===== config.mk =====
export PLATFORM = asap7
export DESIGN_NAME = tpu_tile_ctrl
export DESIGN_NICKNAME = d
export VERILOG_FILES = /design/src/rtl/tpu_tile_ctrl_pkg.sv /design/src/rtl/tpu_tile_ctrl_addr_gen.sv /design/src/rtl/tpu_tile_ctrl.sv
export SDC_FILE = /design/constraint.sdc
export NUM_CORES = 1
export LEC_CHECK = 0
export ABC_AREA = 1
export BUFFER_PORTS_ARGS = -buffer_cell BUFx2_ASAP7_75t_R
export CORE_AREA = 1 1 20.2 20.4
export CORNER = WC
export CTS_CLUSTER_SIZE = 30
export DETAILED_ROUTE_END_ITERATION = 8
export DIE_AREA = 0 0 21.2 21.4
export PLACE_DENSITY = 0.74
export SETUP_SLACK_MARGIN = 10.0
export SLEW_MARGIN = 0
export SYNTH_ARGS = -nofsm -noshare
export SYNTH_HDL_FRONTEND = slang
export SYNTH_SLANG_ARGS = --single-unit

===== constraint.sdc =====
# times in ps, capacitances in fF
create_clock -name clk -period 2040 [get_ports clk]
set_clock_uncertainty 10 [all_clocks]
set_input_delay 204 -clock clk [delete_from_list [all_inputs] [get_ports clk]]
set_output_delay 204 -clock clk [all_outputs]
set_load 1 [all_outputs]

===== src/rtl/tpu_tile_ctrl_pkg.sv =====
// Shared constants and FSM encoding for the tiled GEMM controller.
// Holds the default array edge and address width used by the tile controller.
package tpu_tile_ctrl_pkg;

    localparam int DEF_DIM    = 4;
    localparam int DEF_ADDR_W = 10;
    localparam int DEF_CNT_W  = 8;

    typedef enum logic [2:0] {
        IDLE    = 3'd0,
        CHECK   = 3'd1,
        LOAD    = 3'd2,
        DRAIN   = 3'd3,
        COLLECT = 3'd4,
        NEXT    = 3'd5,
        FIN     = 3'd6
    } state_t;

endpackage


===== src/rtl/tpu_tile_ctrl_addr_gen.sv =====
// tile_addr_gen: buffer address arithmetic for one tile position.
// Pure combinational; products formed at ADDR_W+CNT_W bits, low bits kept.
module tile_addr_gen
    import tpu_tile_ctrl_pkg::*;
#(
    parameter int DIM    = DEF_DIM,
    parameter int ADDR_W = DEF_ADDR_W,
    parameter int CNT_W  = DEF_CNT_W,
    parameter int R_W    = $clog2(DEF_DIM + 1)
) (
    input  logic [CNT_W-1:0]  ti,
    input  logic [CNT_W-1:0]  tj,
    input  logic [CNT_W-1:0]  kk,
    input  logic [CNT_W-1:0]  k,
    input  logic [CNT_W-1:0]  tn,
    input  logic [R_W-1:0]    r,
    output logic [ADDR_W-1:0] addr_a,
    output logic [ADDR_W-1:0] addr_b,
    output logic [ADDR_W-1:0] addr_out
);

    localparam int W = ADDR_W + CNT_W;

    // A/B words are k apart per tile; OUT rows are DIM apart per tile
    always_comb begin
        addr_a   = ADDR_W'(W'(ti) * W'(k) + W'(kk));
        addr_b   = ADDR_W'(W'(tj) * W'(k) + W'(kk));
        addr_out = ADDR_W'((W'(ti) * W'(tn) + W'(tj)) * W'(DIM) + W'(r));
    end

endmodule


===== src/rtl/tpu_tile_ctrl.sv =====
// tpu_tile_ctrl: sequences one TPU over the A/B/OUT buffers, tile by tile.
// Optional macro TPU_TILE_CTRL_PERF_EN adds a 32-bit busy-cycle counter.
module tpu_tile_ctrl
    import tpu_tile_ctrl_pkg::*;
#(
    parameter int DIM    = DEF_DIM,
    parameter int ADDR_W = DEF_ADDR_W,
    parameter int CNT_W  = DEF_CNT_W
) (
    input  logic              clk,
    input  logic              rst,
    input  logic              start,
    input  logic [CNT_W-1:0]  m,
    input  logic [CNT_W-1:0]  k,
    input  logic [CNT_W-1:0]  n,
    output logic              busy,
    output logic              done,
    output logic              err,
    output logic [ADDR_W-1:0] addr_a,
    output logic [ADDR_W-1:0] addr_b,
    output logic              wen_a,
    output logic              wen_b,
    output logic [ADDR_W-1:0] addr_out,
    output logic              wen_out,
    output logic              tpu_in_valid,
    output logic              tpu_in_last,
    input  logic              tpu_out_valid,
    input  logic              tpu_done
`ifdef TPU_TILE_CTRL_PERF_EN
    ,
    output logic [31:0]       perf_cycles
`endif
);

    localparam int R_W = $clog2(DIM + 1);
    localparam int CW  = 2 * CNT_W + ADDR_W + 1;

    state_t state;
    state_t state_nx;

    logic [CNT_W-1:0]  k_q;
    logic [CNT_W-1:0]  tm_q;
    logic [CNT_W-1:0]  tn_q;
    logic [CNT_W-1:0]  kk;
    logic [CNT_W-1:0]  ti;
    logic [CNT_W-1:0]  tj;
    logic [R_W-1:0]    r;
    logic              done_seen;
    logic              err_q;
    logic              in_valid_q;
    logic              in_last_q;

    logic [CNT_W-1:0]  tm_in;
    logic [CNT_W-1:0]  tn_in;
    logic [CW-1:0]     lim;
    logic              cfg_err;
    logic              load_end;
    logic              last_tile;
    logic              tile_end;
    logic              beat;
    logic [ADDR_W-1:0] a_raw;
    logic [ADDR_W-1:0] b_raw;
    logic [ADDR_W-1:0] o_raw;

    // ceil(x/DIM) written so x+DIM-1 cannot overflow CNT_W
    assign tm_in = m / CNT_W'(DIM) + CNT_W'(m % CNT_W'(DIM) != '0);
    assign tn_in = n / CNT_W'(DIM) + CNT_W'(n % CNT_W'(DIM) != '0);

    // a zero tile count means the matching dimension was zero
    assign lim     = CW'(1) << ADDR_W;
    assign cfg_err = (tm_q == '0) || (tn_q == '0) || (k_q == '0)
                  || (CW'(tm_q) * CW'(k_q) > lim)
                  || (CW'(tn_q) * CW'(k_q) > lim)
                  || (CW'(tm_q) * CW'(tn_q) * CW'(DIM) > lim);

    assign load_end  = (kk == k_q - CNT_W'(1));
    assign last_tile = (ti == tm_q - CNT_W'(1)) && (tj == tn_q - CNT_W'(1));
    assign beat      = (state == COLLECT) && tpu_out_valid && (r < R_W'(DIM));
    assign tile_end  = (r == R_W'(DIM)) && (done_seen || tpu_done);

    tile_addr_gen #(
        .DIM    (DIM),
        .ADDR_W (ADDR_W),
        .CNT_W  (CNT_W),
        .R_W    (R_W)
    ) u_addr (
        .ti       (ti),
        .tj       (tj),
        .kk       (kk),
        .k        (k_q),
        .tn       (tn_q),
        .r        (r),
        .addr_a   (a_raw),
        .addr_b   (b_raw),
        .addr_out (o_raw)
    );

    // state register
    always_ff @(posedge clk or posedge rst) begin
        if (rst) state <= IDLE;
        else     state <= state_nx;
    end

    // next-state logic
    always_comb begin
        state_nx = state;
        unique case (state)
            IDLE:    if (start) state_nx = CHECK;
            CHECK:   state_nx = cfg_err ? FIN : LOAD;
            LOAD:    if (load_end) state_nx = DRAIN;
            DRAIN:   state_nx = COLLECT;
            COLLECT: if (tile_end) state_nx = NEXT;
            NEXT:    state_nx = last_tile ? FIN : LOAD;
            FIN:     state_nx = IDLE;
            default: state_nx = IDLE;
        endcase
    end

    // latched dims, k/tile/row counters and the sticky tpu_done flag
    always_ff @(posedge clk or posedge rst) begin
        if (rst) begin
            k_q       <= '0;
            tm_q      <= '0;
            tn_q      <= '0;
            kk        <= '0;
            ti        <= '0;
            tj        <= '0;
            r         <= '0;
            done_seen <= 1'b0;
            err_q     <= 1'b0;
        end else begin
            if (state == IDLE && start) begin
                k_q  <= k;
                tm_q <= tm_in;
                tn_q <= tn_in;
            end
            if (tpu_done) done_seen <= 1'b1;
            case (state)
                CHECK: begin
                    kk        <= '0;
                    ti        <= '0;
                    tj        <= '0;
                    r         <= '0;
                    done_seen <= 1'b0;
                    err_q     <= cfg_err;
                end
                LOAD: kk <= load_end ? '0 : kk + CNT_W'(1);
                COLLECT: if (beat) r <= r + R_W'(1);
                NEXT: begin
                    r         <= '0;
                    done_seen <= 1'b0;
                    if (tj == tn_q - CNT_W'(1)) begin
                        tj <= '0;
                        ti <= ti + CNT_W'(1);
                    end else begin
                        tj <= tj + CNT_W'(1);
                    end
                end
                default: ;
            endcase
        end
    end

    // operands reach the TPU one cycle after their SRAM read address
    always_ff @(posedge clk or posedge rst) begin
        if (rst) begin
            in_valid_q <= 1'b0;
            in_last_q  <= 1'b0;
        end else begin
            in_valid_q <= (state == LOAD);
            in_last_q  <= (state == LOAD) && load_end;
        end
    end

    // outputs decoded from state; addresses held at 0 outside their phase
    always_comb begin
        busy         = (state != IDLE);
        done         = (state == FIN);
        err          = (state == FIN) && err_q;
        addr_a       = '0;
        addr_b       = '0;
        if (state == LOAD) begin
            addr_a = a_raw;
            addr_b = b_raw;
        end
        wen_a        = 1'b0;
        wen_b        = 1'b0;
        addr_out     = (state == COLLECT) ? o_raw : '0;
        wen_out      = beat;
        tpu_in_valid = in_valid_q;
        tpu_in_last  = in_last_q;
    end

`ifdef TPU_TILE_CTRL_PERF_EN
    // busy-cycle counter, restarted per accepted job, saturating
    always_ff @(posedge clk or posedge rst) begin
        if (rst)                        perf_cycles <= '0;
        else if (state == IDLE && start) perf_cycles <= '0;
        else if (busy && ~&perf_cycles) perf_cycles <= perf_cycles + 32'd1;
    end
`endif

endmodule

==> results.toml, run 1 <==
[synthesis]
syn-cell-area_um2 = 199
yosys_warnings = 1
ys_ff_latch = 56
synth_top_area_frac = 0.162
synthFlopType = "DFFASRHQNx1"
synth_compound_area_frac = 0.112
async_flop_share = 1.00
synth_comb_area_leader = "simple AND/OR/NAND/NOR gates"
avgSynthCellArea_um2 = 0.114
synth_xor_area_frac = 0.186
yosys.area_share.adder = 0.164
yosys-top-cells-area = "FAx1 (16%), XOR2x2 (16%), NOR2x1 (15%), DFFASRHQNx1 (11%), INVx1 (6.3%)"
synthSimpleGateAreaFrac = 0.322
syn-instance-count = 1740
synth_area_leader_cell = "FAx1"
synth.distinct_cells = 42
yosysSeqAreaShare = 0.107

[clock_network]
insertion_delay_ps = 93
cts_tree = "done"
cts_buffer_depth = 2
postCtsSetupBuffers = 0
cts-htree-levels = 2
cts_root_buf = "BUFx4"
clk_pin_slew_ps = 52
hold_buffers = 0
post_cts_resized = 0
cts.sinks = 56
numCtsBuffers = 5

[sta]
max_freq_mhz = 664
worst_pin_slew_ps = 259
rsz0062_at_grt = "false"
fin_crit_sh = 0.738
hold_ws_ps = 70.1
hold_viol = 0
maxSlewViolCount = 0
setup_violations = 0
setup_tns_ps = 0
period_minus_slack_ps = 1506
maxSlewHeadroom = 0.192

[grt]
grt_first_pass_wirelength_um = 6370
grt_remaining_overflow = 0
track_usage = 0.108
grt_max_degree = 35
first_global_vias = 13000

[route]
first_pass_iters = 4
drc = 0
via_count = 13400
antenna_left = 0
wl_per_cell_um = 2.03
wirelength_m2_um = 1310
m4RoutedLength_um = 361
drt_iter0_drc = 237
vias_per_cell = 6.91
route.m3.wl_um = 2190
routed_wl_um = 3930

[layout]
diodes = 0
nets = 1978
area_growth_syn_to_layout_pct = 2.72
final_util = 0.556
drive_gt1_frac = 0.263

[floorplanning]
num_rows = 71
die-area_um2 = 454
start_util = 0.541
die_h_um = 21.4
io_pins = 67
core-area_um2 = 367
die_w_um = 21.2

[worst_setup_path]
crit_type = "register to output pin"
worst_ep_arrival_time_ps = 1292
cp-end-kind = "output pin"
startpoint_type = "register"
critPathMaxFanout = 11
cp_data_required_time_ps = 1826

[run]
cap_violations = 0

[placed_design]
io_buffers = 64
dpl.hpwl_um = 3190
gp_congestion = 0.595

[worst_hold_path]
hold_path_class = "register to register"

[run_status]
outcome = "complete, no violations"
[registers in the layout (all words and copies together) (netlist names)]
register	cells
err_q	1
ti	8
tj	8
k_q	8
tpu_in_valid	1
kk	8
tm_q	7
r	3
done_seen	1
state	3
tpu_in_last	1
tn_q	7
[worst paths after layout]
kind	startpoint	to	slack (ps)	cells after the start
max	ti[3]	addr_a[9]	534	19
min reg2reg	tm_q[4]	tm_q[4]	70	1
min in group asynchronous	rst	kk[6]	128	2
max reg2reg	tm_q[1]	state[2]	714	27
max in group asynchronous	rst	k_q[1]	1709	3
min	tm_q[4]	tm_q[4]	70	1
[cell usage in the layout (no fill, tap or decap), types with 3 or more instances in the layout]
cell           n
AO32x1        23
INVx1        287
BUFx3          3
OR3x1         25
AND3x1        39
AND2x2        93
TIEHIx1       56
NOR2x1       350
DFFASRHQNx1   56
FAx1         158
NOR3x1         7
XOR2x1         7
OR2x2          6
OA211x2        4
BUFx4          5
XOR2x2       194
OAI21x1       57
OAI22x1       11
AOI21x1       38
AO21x1        45
OR4x1          3
XNOR2x2       29
NAND3x1       19
INVx2          6
NAND2x1      132
NAND2x2        5
NOR2x2         5
OA21x2        21
BUFx2         90
[Yosys cell counts (21+ instances only)]
cell type,count
INVx1,288
AND2x2,93
AO21x1,45
FAx1,158
XNOR2x2,29
DFFASRHQNx1,56
NOR2x1,350
BUFx2,85
OAI21x1,57
NAND2x1,132
AO32x1,23
AND3x1,39
XOR2x2,194
AOI21x1,38
OA21x2,21
OR3x1,25
[kinds of logic after synthesis]
| kind of cell | Yosys count |
|---|---|
| AOI/OAI and AO/OA | 202 |
| adders and majority gates | 160 |
| DFF | 56 |
| and+or+nand+nor | 692 |
| xor gates and xnor gates | 230 |
| other | 2 |
| buffers and inverters | 398 |
[metal layers]
metal	global-route usage	share of wire	up-vias
M7	0	0	-
M3	0.251	0.56	734
M1	-	-	4912
M2	0.236	0.33	7647
M4	0.0140	0.092	65
M5	0.0141	0.017	0
M6	0	0	0
[per-stage QoR]
| stage | setup slack (ps) | instances | instance area [µm²] |
|---|---|---|---|
| final | 534 | 1934 | 204 |
| after global placement | 662 | 1926 | 203 |
| after global routing | 499 | 1934 | 204 |
| after floorplan | 724 | 1796 | 201 |
| after detailed placement | 654 | 1926 | 203 |
| after CTS | 540 | 1934 | 204 |
[critical path, stage by stage (launching register included)]
cell and delay [ps]:
DFFASRHQNx1 173, INVx1 105, NAND2x1 58, FAx1 104
FAx1 112, XNOR2x2 72, OR3x1 58, FAx1 47
FAx1 39, INVx1 28, FAx1 29, INVx1 26
FAx1 40, FAx1 48, XOR2x2 51, XOR2x2 49
XNOR2x2 56, AND2x2 32, OA21x2 35, BUFx2 30
[cell type report]
cell class	count	area, µm²
Inverter	294	13.0
Clock inverter	2	0.190
Timing Repair Buffer	92	6.75
Multi-Input combinational cell	1284	156
Tap cell	142	4.14
Fill cell	2003	163
Tie cell	58	2.54
Sequential cell	56	21.2
Clock buffer	6	0.583
Power of run 1 is not shown: default switching activity piles up to over one toggle a cycle in this logic, so the estimate is an artifact.
==> run 2: changes to the inputs <==
ABC_AREA = 0   (was 1)
CORE_AREA = 1 1 20 20.2   (was 1 1 20.2 20.4)
DIE_AREA = 0 0 21 21.2   (was 0 0 21.2 21.4)
clock period = 1450 ps   (was 2040 ps; I/O delays follow)
==> results.toml, run 2 <==
[floorplanning]
io_pins = 67
die_h_um = 21.2
start_util = 0.543
core-area_um2 = 358
num_rows = 70
die_w_um = 21
die-area_um2 = 445

[route]
wl_per_cell_um = 2.14
drt_iter0_drc = 342
via_count = 13800
routed_wl_um = 4000
drc = 0
vias_per_cell = 7.37
first_pass_iters = 4
antenna_left = 0

[clock_network]
cts_root_buf = "BUFx4"
cts.sinks = 56
postCtsSetupBuffers = 0
cts_tree = "done"
clk_pin_slew_ps = 51
post_cts_resized = 0
hold_buffers = 0
cts-htree-levels = 2
numCtsBuffers = 5
insertion_delay_ps = 96
cts_buffer_depth = 2

[sta]
fin_ws_ps = 58.1
max_freq_mhz = 718
maxSlewViolCount = 0
period_minus_slack_ps = 1392
hold_viol = 0
rsz0062_at_grt = "false"
fin_crit_sh = 0.960
setup_tns_ps = 0
worst_pin_slew_ps = 295
setup_violations = 0
maxSlewHeadroom = 0.0770
hold_ws_ps = 66.1

[placed_design]
gp_congestion = 0.589
io_buffers = 64
dpl.hpwl_um = 3150
pre_cts_slack_ps = 132

[worst_setup_path]
cp-end-kind = "output pin"
cp_data_required_time_ps = 1295
crit_type = "register to output pin"
startpoint_type = "register"
worst_ep_arrival_time_ps = 1237
critPathMaxFanout = 25
rr_worst_depth = 18
reg2reg_slack_ps = 118

[synthesis]
yosysMostFrequentCell = "NOR2x1"
yosys-top-cells-area = "FAx1 (17%), XNOR2x2 (14%), NOR2x1 (12%), DFFASRHQNx1 (11%), INVx1 (5.6%)"
ys_top_cells_by_count = "NOR2x1 (261), INVx1 (248), XNOR2x2 (166)"
synth.distinct_cells = 45
yosys_warnings = 1
syn-cell-area_um2 = 194
ys_ff_latch = 56
synth_top_area_frac = 0.166
avgSynthCellArea_um2 = 0.116
yosysSeqAreaShare = 0.109
synthFlopType = "DFFASRHQNx1"
async_flop_share = 1.00
synth_area_leader_cell = "FAx1"
syn-instance-count = 1680

[grt]
first_global_vias = 13100
track_usage = 0.110
grt_remaining_overflow = 0
grt_first_pass_wirelength_um = 6460
grt_max_degree = 42

[layout]
final_common_cell = "NOR2x1"
nets = 1917
multi_input_area_um2 = 153
area_growth_syn_to_layout_pct = 3.36
mostFrequentLayoutCells = "NOR2x1 (261), INVx1 (247), XNOR2x2 (166)"
fillers = 1912
final_util = 0.561
drive_gt1_frac = 0.351
register_area_um2 = 21.2
diodes = 0

[run_status]
outcome = "complete, no violations"

[worst_hold_path]
hold_path_class = "primary input to register"
min_path_cells = 2

[run]
cap_violations = 0
-- run 2: changes by cell type after synthesis, moves of 36 or more --
| cell | before | now |
|---|---|---|
| OAI21x1 | 57 | 21 |
| OR3x1 | 25 | 65 |
| AND2x2 | 93 | 48 |
| XOR2x2 | 194 | 49 |
| NAND2x1 | 132 | 51 |
| MAJx2 | 2 | 38 |
| INVx1 | 288 | 248 |
| XNOR2x2 | 29 | 166 |
| NOR2x1 | 350 | 261 |
| OR2x2 | 6 | 98 |
-- run 2: cell families (layout without fill, tap and decap cells) --
family          count (synthesis)  count (layout)  share of synthesized area
compound gates                208             208                      0.122
xor+xnor                      221             221                      0.183
buf+inv                       373             368                      0.105
other cells                     2              58                   0.000450
simple gates                  624             624                      0.289
fa+ha+maj                     196             196                      0.191
flops                          56              56                      0.109
-- run 2: through the flow --
| step | std cells | area (µm²) |
|---|---|---|
| finish | 1871 | 201 |
| floorplan | 1736 | 197 |
| CTS | 1868 | 201 |
| global route | 1871 | 201 |
| global placement | 1860 | 200 |
| detailed placement | 1860 | 200 |
-- run 2: final cells by class --
class / instances / area share
Multi-Input combinational cell: 1249 / 0.760
Tie cell: 58 / 0.0126
Timing Repair Buffer: 112 / 0.0421
Inverter: 248 / 0.0541
Tap cell: 140 / 0.0203
Clock buffer: 7 / 0.00392
Clock inverter: 1 / 0.00160
Sequential cell: 56 / 0.106
-- run 2: final timing paths --
path                       startpoint         to
setup / recovery               k_q[1]  addr_a[9]
hold / removal                   k[4]     k_q[4]
setup reg to reg               k_q[1]      err_q
hold reg to reg             done_seen  done_seen
max in group asynchronous         rst      kk[6]
min in group asynchronous         rst   state[1]
-- run 2: metal layers --
metal | up-vias | GRT usage | wire length (µm)
M7 | - | 0 | 0
M6 | 0 | 0 | 0
M5 | 0 | 0.0143 | 59
M4 | 62 | 0.0142 | 404
M3 | 887 | 0.251 | 2210
M2 | 7899 | 0.251 | 1330
M1 | 4948 | - | -
-- run 2: critical path: stages (launching register included) --
cell	delay (ps)
DFFASRHQNx1	188
BUFx3	106
OR2x2	58
XNOR2x2	55
XNOR2x2	45
FAx1	66
INVx1	32
FAx1	90
INVx1	27
FAx1	72
INVx1	32
FAx1	53
FAx1	43
XOR2x2	62
XNOR2x2	54
XNOR2x2	45
XNOR2x2	51
AND2x2	29
BUFx2	32
Power of run 2 is left out for the same reason.
